==> src/rtl/rr_arb_4to1.sv <==
// Four-requester round-robin arbiter feeding the 2-to-4 decoder select/enable pair.
// A grant is held until done/drop, or force-released after MAX_HOLD cycles under contention.
module rr_arb_4to1 #(
    parameter int unsigned MAX_HOLD = 16
) (
    input  logic       clk_in,
    input  logic       rst_n_in,
    input  logic [3:0] req_in,
    input  logic       done_in,
    output logic [1:0] sel_out,
    output logic       en_out,
    output logic       timeout_out
);

    localparam int CNT_W = (MAX_HOLD > 1) ? $clog2(MAX_HOLD) : 1;
    localparam logic [CNT_W-1:0] HOLD_LAST = CNT_W'(MAX_HOLD - 1);

    typedef enum logic {
        ST_IDLE  = 1'b0,
        ST_GRANT = 1'b1
    } state_t;

    state_t           r_state;
    logic [1:0]       r_ptr;
    logic [CNT_W-1:0] r_hold_cnt;
    logic [1:0]       r_sel;
    logic             r_en;
    logic             r_timeout;

    state_t           w_state_nxt;
    logic [1:0]       w_ptr_nxt;
    logic [CNT_W-1:0] w_hold_cnt_nxt;
    logic [1:0]       w_sel_nxt;
    logic             w_en_nxt;
    logic             w_timeout_nxt;

    logic [1:0]       w_winner;
    logic             w_found;
    logic [1:0]       w_scan;
    logic [3:0]       w_sel_mask;
    logic             w_other_req;
    logic             w_own_req;

    // Rotating-priority scan starting at the pointer; first set request wins.
    always_comb begin
        w_winner = r_ptr;
        w_found  = 1'b0;
        w_scan   = r_ptr;
        for (int k = 0; k < 4; k++) begin
            w_scan = r_ptr + k[1:0];
            if (!w_found && req_in[w_scan]) begin
                w_winner = w_scan;
                w_found  = 1'b1;
            end
        end
    end

    assign w_sel_mask  = 4'b0001 << r_sel;
    assign w_other_req = |(req_in & ~w_sel_mask);
    assign w_own_req   = |(req_in & w_sel_mask);

    always_comb begin
        w_state_nxt    = r_state;
        w_ptr_nxt      = r_ptr;
        w_hold_cnt_nxt = r_hold_cnt;
        w_sel_nxt      = r_sel;
        w_en_nxt       = r_en;
        w_timeout_nxt  = 1'b0;
        case (r_state)
            ST_IDLE: begin
                w_en_nxt = 1'b0;
                if (w_found) begin
                    w_sel_nxt      = w_winner;
                    w_en_nxt       = 1'b1;
                    w_ptr_nxt      = w_winner + 2'd1;
                    w_hold_cnt_nxt = '0;
                    w_state_nxt    = ST_GRANT;
                end
            end
            ST_GRANT: begin
                // A voluntary release outranks the forced one, so done never reports a timeout.
                if (done_in || !w_own_req) begin
                    w_en_nxt    = 1'b0;
                    w_state_nxt = ST_IDLE;
                end else if ((r_hold_cnt == HOLD_LAST) && w_other_req) begin
                    w_en_nxt      = 1'b0;
                    w_timeout_nxt = 1'b1;
                    w_state_nxt   = ST_IDLE;
                end else if (r_hold_cnt != HOLD_LAST) begin
                    w_hold_cnt_nxt = r_hold_cnt + CNT_W'(1);
                end
            end
            default: begin
                w_en_nxt    = 1'b0;
                w_state_nxt = ST_IDLE;
            end
        endcase
    end

    always_ff @(posedge clk_in or negedge rst_n_in) begin
        if (!rst_n_in) begin
            r_state    <= ST_IDLE;
            r_ptr      <= 2'd0;
            r_hold_cnt <= '0;
            r_sel      <= 2'd0;
            r_en       <= 1'b0;
            r_timeout  <= 1'b0;
        end else begin
            r_state    <= w_state_nxt;
            r_ptr      <= w_ptr_nxt;
            r_hold_cnt <= w_hold_cnt_nxt;
            r_sel      <= w_sel_nxt;
            r_en       <= w_en_nxt;
            r_timeout  <= w_timeout_nxt;
        end
    end

    assign sel_out     = r_sel;
    assign en_out      = r_en;
    assign timeout_out = r_timeout;

endmodule

==> config.mk <==
export PLATFORM = asap7
export DESIGN_NAME = rr_arb_4to1
export DESIGN_NICKNAME = d
export VERILOG_FILES = /design/src/rtl/rr_arb_4to1.sv
export SDC_FILE = /design/constraint.sdc
export NUM_CORES = 1
export LEC_CHECK = 0
export ABC_AREA = 1
export BUFFER_PORTS_ARGS = -buffer_cell BUFx2_ASAP7_75t_R
export CAP_MARGIN = 0
export CORE_AREA = 1 1 8.2 8.4
export CORNER = WC
export CTS_BUF_LIST = BUFx4_ASAP7_75t_R BUFx8_ASAP7_75t_R BUFx16f_ASAP7_75t_R
export CTS_CLUSTER_DIAMETER = 20
export DETAILED_ROUTE_END_ITERATION = 12
export DIE_AREA = 0 0 9.2 9.4
export HOLD_SLACK_MARGIN = 5.0
export REMOVE_ABC_BUFFERS = 1
export SYNTH_ARGS = -nofsm -noshare
export SYNTH_HDL_FRONTEND = slang
export SYNTH_SLANG_ARGS = --single-unit
==> constraint.sdc <==
# times in ps, capacitances in fF
create_clock -name clk_in -period 705 [get_ports clk_in]
set_clock_uncertainty 15 [all_clocks]
set_input_delay 35.25 -clock clk_in [delete_from_list [all_inputs] [get_ports clk_in]]
set_output_delay 35.25 -clock clk_in [all_outputs]
set_load 0.5 [all_outputs]
# ---- Yosys cells after proc, flatten, opt, wreduce, memory -nomap -nowiden
# Index checks and enable logic that the tools add are counted.
dict set report totals {
  regBits 11
  input_bits 7
  output_inout_bits 4
}
dict set report op_classes {
  add_sub_neg 5
  magnitude_cmp 4
  eq_ne 7
  shift 1
  muxes 30
  bitwise_logic 4
  n_reduce_logical 13
}
# cell n
set ops {}
lappend ops {{$mux W1} 16}
lappend ops {{$mux W4} 4}
lappend ops {{$lt A2 B3 Y1 const B} 4}
lappend ops {{$and A4 B4 Y4} 2}
lappend ops {{$bmux W1 S2} 4}
lappend ops {{$pmux W4 S2} 1}
lappend ops {{$reduce_or A4 Y1} 2}
lappend ops {{$mux W2} 3}
lappend ops {{$ne A2 B2 Y1 const B} 3}
lappend ops {{$add A2 B1 Y2 const B} 2}
lappend ops {{$add A2 B2 Y2 const B} 2}
lappend ops {{$add A4 B1 Y4 const B} 1}
lappend ops {{$eq A4 B4 Y1 const B} 1}
lappend ops {{$logic_and A1 B1 Y1} 4}
lappend ops {{$logic_not A1 Y1} 4}
lappend ops {{$ne A4 B4 Y1 const B} 1}
lappend ops {{$not A4 Y4} 1}
lappend ops {{$pmux W1 S2} 2}
lappend ops {{$reduce_and A4 Y1} 1}
lappend ops {{$shl A1 B2 Y4 const A} 1}
lappend ops {{$ne A3 B1 Y1 const B} 1}
lappend ops {{$ne A2 B1 Y1 const B} 1}
lappend ops {{$reduce_and A2 Y1} 1}
lappend ops {{$logic_or A1 B1 Y1} 1}
lappend ops {{$not A1 Y1} 1}

# ---- Longest topological paths before layout
# Gate-level depths: netlist of the first run.
dict set report logic_depth {
  word_depth 14
  ltp_mapped 13
}

# ---- Worst setup path after synthesis of the first run
# Ideal clock, no wire load.
dict set report synth_timing {
  path_kind {reg-to-reg}
  from {register r_ptr[1]}
  to {register r_hold_cnt[2]}
  arrival_ps 465.3
  required_time_ps 654.6
  path_slack_ps 189.2
  stages_incl_launch_ff 11
  path_buffers 1
  synth_period_minus_slack_ps 515.8
  cell_sequence {DFFASRHQNx1 INVx1 AOI21x1 NOR2x2 OAI21x1 NOR2x2 AO21x1 BUFx6f NAND2x2 NAND2x1 AND3x1}
}
dict set report synth_via {
  elab_chain_cells 14
}
# item line_no
set synth_lines {}
lappend synth_lines {{start: declaration} 24} ;# logic [1:0] r_ptr;
lappend synth_lines {{start signal: assignment} 110} ;# r_ptr <= w_ptr_nxt;
lappend synth_lines {{parallel branches: the longest is 11 deep, another holds $add A2 B1 Y2} n/a}
lappend synth_lines {{$mux W1 *} 51} ;# if (!w_found && req_in[w_scan]) begin
lappend synth_lines {{$ne A2 B2 Y1 (no line) *} n/a}
lappend synth_lines {{$reduce_and A4 Y1 (no line) *} n/a}
lappend synth_lines {{end signal: assignment} 111} ;# r_hold_cnt <= w_hold_cnt_nxt;
lappend synth_lines {{end: declaration} 25} ;# logic [CNT_W-1:0] r_hold_cnt;
# Every way passes the cells marked *. The select of a mux whose other input is x is not followed.
# A chain may end at the register's enable or synchronous reset.

# ---- Final worst setup path of the first run
dict set report layout_timing {
  from {register r_ptr[0]}
  to {register r_hold_cnt[2]}
}
# The elaborated chain is that of the path after synthesis.

==> results of run 1 <==
## report_power, final
part / leakage, nW / total, mW / switching (mW) / internal, mW
Clock: 6.60 / 0.0126 / 0.00465 / 0.00791
Sequential: 24.0 / 0.0292 / 0.00769 / 0.0215
Combinational: 117 / 0.108 / 0.0683 / 0.0398
Total: 148 / 0.150 / 0.0807 / 0.0692
## worst max-delay path, cell delays in order, from the launching register on
cell	delay, ps
DFFASRHQNx1	154
INVx4	45
NAND2x1	33
AOI21x1	25
NOR2x2	40
OAI21x1	40
NOR2x2	32
AO21x1	91
NAND2x2	38
NAND2x1	32
AND3x1	40
## metrics by stage
stage / cell area (um2) / hold slack, ps / instances
2_1_floorplan: 14.9 / -8.00 / 130
3_3_place_gp: 17.2 / 31.1 / 194
3_5_place_dp: 17.2 / 31.2 / 194
4_1_cts: 17.8 / 18.8 / 201
5_1_grt: 17.8 / 20.2 / 201
6_report: 17.8 / 19.9 / 201
## cell type report
class                      count  area [um2]  area share (%)
multi-input combinational     84        9.08            51.0
sequential                    11        4.17            23.4
tap                           54        1.57            8.85
tie                           11       0.481            2.70
inverter                      24        1.14            6.39
timing repair buffer          13       0.948            5.32
clock buffer                   4       0.408            2.29
## kinds of logic after synthesis
| logic type | Yosys count | share of synthesized area [%] |
|---|---|---|
| DFF | 11 | 28.0 |
| and+or+nand+nor | 49 | 34.0 |
| other | 1 | 0.293 |
| buffers and inverters | 27 | 10.9 |
| xor gates and xnor gates | 1 | 1.17 |
| AOI/OAI and AO/OA | 34 | 25.7 |
## per-layer routing
| layer | GRT usage [%] | part of all wire (%) | vias up |
|---|---|---|---|
| M1 | - | - | 423 |
| M2 | 8.10 | 43 | 557 |
| M4 | 1.12 | 3.3 | 10 |
| M7 | 0 | 0 | - |
| M3 | 7.55 | 51 | 25 |
| M5 | 1.14 | 2.5 | 0 |
| M6 | 0 | 0 | 0 |
## state kept, by name, indices dropped and copies added (netlist names)
name,flops
r_hold_cnt,4
r_ptr,2
sel_out,2
en_out,1
r_state,1
timeout_out,1
## cell usage in the layout (no fill, tap or decap), types with 2 or more instances in the layout
master        n
INVx1        22
NOR2x2        3
NAND3x1       4
BUFx2        13
OAI21x1       8
AO22x1        2
NAND2x1      21
NOR2x1       11
OAI22x1       2
TIEHIx1      11
INVx4         2
NAND2x2       3
AND3x1        2
AOI21x1      10
AND2x2        3
DFFASRHQNx1  11
NOR3x1        2
AO21x1        7
BUFx4         4
OA21x2        3
## synth_stat cells, drive strengths merged
cell / count / area [um2]
NAND2: 24 / 2.27
BUF: 3 / 0.481
OA21: 3 / 0.306
INV: 24 / 1.14
AO21: 7 / 0.612
OAI22: 2 / 0.292
OAI21: 8 / 0.933
NOR3: 2 / 0.321
AOI21: 10 / 1.17
NAND3: 4 / 0.642
AOI22: 1 / 0.146
TIEHI: 1 / 0.0437
XNOR2: 1 / 0.175
DFFASRHQN: 11 / 4.17
OA211: 1 / 0.117
NOR2: 14 / 1.40
AND3: 2 / 0.175
AND2: 3 / 0.262
AO22: 2 / 0.262
## worst min-delay path by stage
stage,cells after the start,endpoint,slack [ps]
after detailed placement,1,en_out$_DFFE_PN0P_,31
after floorplan,0,en_out$_DFFE_PN0P_,-8
after global placement,1,en_out$_DFFE_PN0P_,31
final,4,r_state$_DFF_PN0_,20
after CTS,4,r_state$_DFF_PN0_,19
after global routing,4,r_state$_DFF_PN0_,20
==> results.sh, run 1 <==
export IMPL_r2r_start="r_ptr[0]$_DFFE_PN0P_"
export IMPL_rows=27
export IMPL_setup_ws_ps=86.8
export IMPL_via_per_inst=5.05
export IMPL_worstSetupEndpoint="r_hold_cnt[2]$_DFFE_PN0P_"
export IMPL_ant_nets=0
export IMPL_io_buffers=10
export IMPL_hold_buffers=3
export IMPL_yosysSeqAreaShare_pct=28.0
export IMPL_firstDrtPassIters=3
export IMPL_postCtsSetupBuffers=0
export IMPL_period_needed_ps=618
export IMPL_tns_ps=0
export IMPL_drt_iter0_drc=10
export IMPL_syn_area_um2=14.9
export IMPL_cp_startpoint="r_ptr[0]$_DFFE_PN0P_"
export IMPL_routed_wl_um=241
export IMPL_vias=1015
export IMPL_setup_violations=0
export IMPL_grt_max_degree=12
export IMPL_coreArea_um2=52.0
export IMPL_drive_gt1_share_pct=21.8
export IMPL_worst_hold_path_type="primary input to register"
export IMPL_synth_yosys_warnings=1
export IMPL_max_cap_viol_count=0
export IMPL_reg2regPathDepth=10
export IMPL_insertion_delay_ps=68
export IMPL_dp_hpwl_um=208
export IMPL_cp_required_ps=730
export IMPL_slew_viol_final=0
export IMPL_cts_buffers=3
export IMPL_htree_num_levels=1
export IMPL_crit_fanout=10
export IMPL_leakagePower_nw=148
export IMPL_grt_pass1_vias=965
export IMPL_irDropWorstVdd_mv=1.49
export IMPL_post_drt_wl_per_cell_um=1.20
export IMPL_grt_usage_pct=3.70
export IMPL_critPathCaptureType="register"
export IMPL_clk_path_buf_depth=2
export IMPL_initial_core_util_pct=28.7
export IMPL_nNetsFinal=155
export IMPL_cts_tree="done"
export IMPL_cts_sinks=11
export IMPL_outcome="complete, no violations"
export IMPL_pin_count=11
export IMPL_die_width_um=9.20
export IMPL_globalplace_congestion=0.517
export IMPL_drc=0
export IMPL_ys_ff_latch=11
export IMPL_max_slew_margin_pct=47.8
export IMPL_antennaDiodeCount=0
export IMPL_grt_ovfl_total=0
export IMPL_grt_pass1_wl_um=408
export IMPL_p_per_area_nw_per_um2=8430
export IMPL_total_power_mw=0.150
export IMPL_r2r_end="r_hold_cnt[2]$_DFFE_PN0P_"
export IMPL_finalCritPeriodShare_pct=87.7
export IMPL_wl_m3_um=122
export IMPL_timing_final_hold_violations=0
export IMPL_critPathLaunchType="register"
export IMPL_rsz0062_at_grt="false"
export IMPL_regToRegSetupSlack_ps=87
export IMPL_wl_m2_um=104
export IMPL_cts_root_buf="BUFx4"
export IMPL_max_freq_ghz=1.62
export IMPL_fill_cells=265
export IMPL_critPathArrivalTime_ps=643
export IMPL_min_from="done_in"
export IMPL_path_class="register to register"
export IMPL_worst_pin_slew_ps=167
export IMPL_avgSynthCellArea_um2=0.121
export IMPL_area_delta_synth_final_pct=19.4
export IMPL_post_cts_resized=0
export IMPL_die_h_um=9.40
export IMPL_die_area_um2=86.5
export IMPL_place_ws_ps=87.2
export IMPL_dr_wl_m4_um=8
export IMPL_synth_cell_types=24
export IMPL_cts_reportedPaths_clkPinSlew_ps=23
export IMPL_utilization_pct=34.3
export IMPL_synth_cells=123
Power figures use the tool's default switching activity.
==> run 2, diff against run 1 <==
Settings changed: ABC_AREA 1 to not set, CORE_AREA 1 1 8.2 8.4 to 1 1 7 7.2, DIE_AREA 0 0 9.2 9.4 to 0 0 8 8.2.
==> run 2 against run 1 <==
  * Combinational power down 71%
  * Cell count down 28%
  * Global-route usage down 0.051 points
  * Power down 54%
  * Sequential share of layout area up 8.9 points
  * Die area down 24%
  * Synthesized area down 30%
  * Setup slack better by 170 ps
==> results.sh, run 2 <==
export IMPL_seqCellArea_um2=4.17
export IMPL_synthMostInstantiatedCell="INVx1"
export IMPL_period_needed_ps=445
export IMPL_final_common_cell="BUFx2"
export IMPL_max_cap_viol_count=0
export IMPL_drive_gt1_share_pct=30.7
export IMPL_synth_top_cell_area_share_pct=40.2
export IMPL_cts_sinks=11
export IMPL_globalplace_congestion=0.470
export IMPL_tns_ps=0
export IMPL_synthTopCellsByCount="INVx1 (12), DFFASRHQNx1 (11), AO21x1 (7), NOR2x1 (6), NAND2x1 (5)"
export IMPL_clk_path_buf_depth=2
export IMPL_regMostFlops="r_hold_cnt"
export IMPL_grt_pass1_vias=720
export IMPL_grt_ovfl_total=0
export IMPL_timing_final_hold_violations=0
export IMPL_setup_violations=0
export IMPL_cp_required_ps=731
export IMPL_final_cells=145
export IMPL_pin_count=11
export IMPL_mostFrequentLayoutCells="BUFx2 (13), INVx1 (12), DFFASRHQNx1 (11), TIEHIx1 (11), AO21x1 (7)"
export IMPL_drt_iter0_drc=10
export IMPL_crit_fanout=9
export IMPL_die_area_um2=65.6
export IMPL_vias=775
export IMPL_irDropWorstVdd_mv=1.13
export IMPL_via_per_inst=5.34
export IMPL_dp_cells=138
export IMPL_drc=0
export IMPL_firstDrtPassIters=2
export IMPL_nNetsFinal=109
export IMPL_fill_cells=176
export IMPL_die_width_um=8
export IMPL_path_class="register to register"
export IMPL_ys_flop_type="DFFASRHQNx1"
export IMPL_synth_area_leader_cell="DFFASRHQNx1"
export IMPL_multiInputGateArea_um2=5.06
export IMPL_finalCritPeriodShare_pct=63.1
export IMPL_htree_num_levels=1
export IMPL_max_slew_margin_pct=63.1
export IMPL_worst_hold_path_type="primary input to asynchronous set/reset pin"
export IMPL_yosysSeqAreaShare_pct=40.2
export IMPL_top_layer="M5"
export IMPL_antennaDiodeCount=0
export IMPL_die_h_um=8.20
export IMPL_ys_ff_latch=11
export IMPL_coreArea_um2=35.3
export IMPL_io_buffers=10
export IMPL_initial_core_util_pct=29.4
export IMPL_largest_register_ffs=4
export IMPL_post_drt_wl_per_cell_um=1.28
export IMPL_grt_max_degree=12
export IMPL_area_delta_synth_final_pct=24.3
export IMPL_crit_path_frequent_cell="OR4x1"
export IMPL_rsz0062_at_grt="false"
export IMPL_synth_cells=78
export IMPL_dp_hpwl_um=146
export IMPL_cts_reportedPaths_clkPinSlew_ps=26
export IMPL_rows=22
export IMPL_leakagePower_nw=110
export IMPL_wl_m3_um=88
export IMPL_crit_chain="NAND2x1 > OA211x2 > OR4x1 > OR4x1 > OAI21x1"
export IMPL_critPathCaptureType="register"
export IMPL_critPathLaunchType="register"
export IMPL_grt_usage_pct=3.65
export IMPL_syn_area_um2=10.4
export IMPL_synthTopCellsByArea="DFFASRHQNx1 (40%), AO21x1 (5.9%), INVx1 (5.1%)"
export IMPL_synth_yosys_warnings=1
export IMPL_synth_cell_types=22
export IMPL_max_freq_ghz=2.25
export IMPL_postCtsSetupBuffers=0
export IMPL_setup_ws_ps=260
export IMPL_wl_m2_um=74
export IMPL_cts_root_buf="BUFx4"
export IMPL_cts_buffers=3
export IMPL_critPathArrivalTime_ps=471
export IMPL_worst_pin_slew_ps=118
export IMPL_place_ws_ps=258
export IMPL_p_per_area_nw_per_um2=5400
export IMPL_ant_nets=0
export IMPL_insertion_delay_ps=69
export IMPL_slew_viol_final=0
export IMPL_cp_slowest_cell="DFFASRHQNx1"
export IMPL_ys_async_sr_fraction_pct=100
export IMPL_routed_wl_um=185
export IMPL_cts_tree="done"
export IMPL_outcome="complete, no violations"
export IMPL_dr_wl_m4_um=15
export IMPL_grt_pass1_wl_um=307
export IMPL_avgSynthCellArea_um2=0.133
export IMPL_crit_path_max_incr_delay_ps=134
-- run 2: cell count changes in the layout (fill, tap and decap cells not counted), moves of 4 or more --
cell	delta
AOI21x1	-8
OAI21x1	-4
INVx1	-10
NAND2x1	-16
OR4x1	+4
NOR2x1	-5
NAND3x1	-4
-- run 2: report_power, final --
group / switching [mW] / internal (mW)
Combinational: 0.0141 / 0.0169
Clock: 0.00512 / 0.00625
Sequential: 0.00716 / 0.0198
Total: 0.0264 / 0.0430
-- run 2: kinds of logic (layout without fill, tap and decap cells) --
kind of cell | after synthesis | in the layout | synth area share, %
buf+inv | 17 | 30 | 10.5
other cells | 1 | 11 | 0.422
xor+xnor | 1 | 1 | 1.55
simple gates | 23 | 23 | 20.1
compound gates | 25 | 25 | 27.1
flops | 11 | 11 | 40.2
-- run 2: critical path: cells and delay by family (launching register included) --
kind | cells | cell delay [ps]
AND/OR/NAND/NOR | 3 | 194
AO/OA/AOI/OAI | 2 | 73
flip-flops | 1 | 134
-- run 2: final cells by class --
class	instances	share of cell area, %
multi-input combinational	49	39.3
timing repair buffer	13	7.35
clock inverter	1	0.452
clock buffer	3	2.38
tap	44	9.95
tie	11	3.73
sequential	11	32.4
inverter	13	4.52
-- run 2: stage by stage --
stage | instance area [um2] | utilization [%] | hold slack [ps] | power, mW
3_3_place_gp | 12.3 | 34.9 | 31.4 | 0.0580
6_report | 12.9 | 36.5 | 18.9 | 0.0696
2_1_floorplan | 10.3 | - | -8.00 | 0.0517
3_5_place_dp | 12.3 | 34.9 | 32.6 | 0.0584
4_1_cts | 12.9 | 36.5 | 20.2 | 0.0702
5_1_grt | 12.9 | 36.5 | 21.5 | 0.0728
-- run 2: repair_timing --
action,4_1_cts,5_1_grt
gates resized for setup,0,0
hold buffers,3,0
endpoints found under the hold margin,11,0
endpoints found under the setup margin,0,0
-- run 2: layer usage --
layer,GRT usage [%],vias to the layer above
M1,-,302
M2,8.32,426
M3,6.84,41
M4,1.60,6
M5,1.12,0
M6,0,0
M7,0,-
-- run 2: final timing paths --
check	cells past startpoint	end	slack (ps)	start
max	5	r_hold_cnt[3]$_DFFE_PN0P_	260	sel_out[1]$_DFFE_PN0P_
max reg2reg	5	r_hold_cnt[3]$_DFFE_PN0P_	260	sel_out[1]$_DFFE_PN0P_
min reg2reg	1	r_hold_cnt[3]$_DFFE_PN0P_	73	r_hold_cnt[3]$_DFFE_PN0P_
min	4	timeout_out$_DFF_PN0_	19	rst_n_in
max in group asynchronous	4	sel_out[0]$_DFFE_PN0P_	628	rst_n_in
min in group clk_in	3	timeout_out$_DFF_PN0_	20	done_in
==> run 3, diff against run 2 <==
Clock period 705 ps to 430 ps, I/O delays scaled along.
==> run 3 against run 2 <==
  * Critical path depth stayed put
  * Clock power rose by 82%
  * Setup slack worse by 240 ps
  * Design area increased by 2.0%
  * Fmax grew 7.8%
  * Global-route usage about the same
  * Sequential share of layout area down 0.65 points
  * Utilization is 0.74 points higher
  * Critical path type unchanged
  * Largest power group unchanged
==> results.sh, run 3 (same netlist as run 2, synthesis figures left out) <==
export IMPL_coreArea_um2=35.3
export IMPL_total_power_mw=0.119
export IMPL_pin_count=11
export IMPL_fill_cells=184
export IMPL_drive_gt1_share_pct=32.7
export IMPL_rows=22
export IMPL_leakagePower_nw=114
export IMPL_cp_startpoint="sel_out[1]$_DFFE_PN0P_"
export IMPL_max_cap_viol_count=0
export IMPL_reg2regPathDepth=5
export IMPL_crit_path_frequent_cell="OR4x1"
export IMPL_path_buf_inv=0
export IMPL_tns_ps=0
export IMPL_die_area_um2=65.6
export IMPL_postCtsSetupBuffers=0
export IMPL_max_freq_ghz=2.42
export IMPL_path_class="register to register"
export IMPL_r2r_start="sel_out[1]$_DFFE_PN0P_"
export IMPL_routed_wl_um=181
export IMPL_post_cts_resized=0
export IMPL_critPathCaptureType="register"
export IMPL_max_slew_margin_pct=72.1
export IMPL_io_buffers=10
export IMPL_worst_pin_slew_ps=89.2
export IMPL_clk_path_buf_depth=2
export IMPL_timing_final_hold_violations=0
export IMPL_die_width_um=8
export IMPL_grt_usage_pct=3.60
export IMPL_post_drt_wl_per_cell_um=1.22
export IMPL_firstDrtPassIters=2
export IMPL_globalplace_congestion=0.457
export IMPL_grt_pass1_vias=696
export IMPL_critPathLaunchType="register"
export IMPL_drt_iter0_drc=34
export IMPL_hold_buffers=3
export IMPL_place_ws_ps=16.0
export IMPL_antennaDiodeCount=0
export IMPL_regToRegSetupSlack_ps=17
export IMPL_regMostFlops="r_hold_cnt"
export IMPL_r2r_end="r_hold_cnt[3]$_DFFE_PN0P_"
export IMPL_final_common_cell="BUFx2"
export IMPL_cts_reportedPaths_clkPinSlew_ps=24
export IMPL_cp_slowest_cell="DFFASRHQNx1"
export IMPL_irDropWorstVdd_mv=2.37
export IMPL_htree_num_levels=1
export IMPL_grt_max_degree=12
export IMPL_period_needed_ps=413
export IMPL_finalCritPeriodShare_pct=96.0
export IMPL_largest_register_ffs=4
export IMPL_seqCellArea_um2=4.17
export IMPL_design_area_um2=13.2
export IMPL_grt_pass1_wl_um=292
export IMPL_mostFrequentLayoutCells="BUFx2 (16), INVx1 (12), DFFASRHQNx1 (11), TIEHIx1 (11), AO21x1 (7)"
export IMPL_worst_hold_path_type="primary input to asynchronous set/reset pin"
export IMPL_setup_violations=0
export IMPL_grt_ovfl_total=0
export IMPL_cts_sinks=11
export IMPL_area_delta_synth_final_pct=26.9
export IMPL_outcome="complete, no violations"
export IMPL_vias=755
export IMPL_crit_family="simple AND/OR/NAND/NOR gates"
export IMPL_via_per_inst=5.10
export IMPL_cts_tree="done"
export IMPL_crit_cells=5
export IMPL_postPlaceCellArea_um2=12.5
export IMPL_crit_chain="NAND2x1 > OA211x2 > OR4x1 > OR4x1 > OAI21x1"
export IMPL_nNetsFinal=112
export IMPL_wl_m3_um=83
export IMPL_cts_root_buf="BUFx4"
export IMPL_worstSetupEndpoint="r_hold_cnt[3]$_DFFE_PN0P_"
export IMPL_cp_required_ps=455
export IMPL_initial_core_util_pct=29.4
export IMPL_dp_hpwl_um=143
export IMPL_insertion_delay_ps=68
export IMPL_rsz0062_at_grt="false"
export IMPL_p_per_area_nw_per_um2=9030
export IMPL_cts_buffers=3
export IMPL_dr_wl_m4_um=15
export IMPL_ant_nets=0
export IMPL_slew_viol_final=0
export IMPL_drc=0
export IMPL_crit_fanout=7
export IMPL_wl_m2_um=72
export IMPL_die_h_um=8.20
export IMPL_multiInputGateArea_um2=5.06
export IMPL_crit_path_max_incr_delay_ps=109
export IMPL_setup_ws_ps=17.3
export IMPL_critPathArrivalTime_ps=437
[run 3: cell count changes in the layout (fill, tap and decap cells not counted), sizes merged]
| cell | previous run | this run |
|---|---|---|
| INV | 14 | 13 |
| BUF | 16 | 20 |
[run 3: worst min path at each step]
stage	startpoint	end	slack (ps)	depth (start not counted)
3_5_place_dp	rst_n_in	r_hold_cnt[0]$_DFFE_PN0P_	18	1
4_1_cts	done_in	timeout_out$_DFF_PN0_	7	3
2_1_floorplan	rst_n_in	en_out$_DFFE_PN0P_	-22	0
3_3_place_gp	rst_n_in	en_out$_DFFE_PN0P_	17	1
5_1_grt	rst_n_in	sel_out[0]$_DFFE_PN0P_	9	4
6_report	rst_n_in	sel_out[0]$_DFFE_PN0P_	7	4
[run 3: area by class of cell]
cell class	count	share of cell area, %
multi-input cells	49	38.5
flip-flops and latches	11	31.7
well taps	44	9.76
repair buffers	16	8.87
inverters	13	4.43
tie cells	11	3.66
clock buffers	4	3.10
[run 3: through the flow]
step	hold slack [ps]	cells	utilization, %
6_report	6.75	148	37.3
2_1_floorplan	-21.7	84	-
5_1_grt	8.77	148	37.3
3_5_place_dp	17.8	141	35.5
4_1_cts	7.13	148	37.3
3_3_place_gp	17.2	141	35.5
[run 3: worst register-to-register path: stages (launching register included)]
cell and delay (ps):
DFFASRHQNx1 109, NAND2x1 19, OA211x2 55, OR4x1 92, OR4x1 78, OAI21x1 16
[run 3: power by group]
group          leakage, nW  switching (mW)  internal [mW]
Sequential            24.2         0.00815         0.0325
Clock                 6.60         0.00780         0.0130
Combinational         82.7          0.0270         0.0302
[run 3: metal layers]
layer	track usage [%]	share of wire, %
M6	0	0
M3	6.50	46
M5	1.98	5.0
M2	7.86	40
M4	1.47	8.3
M7	0	0
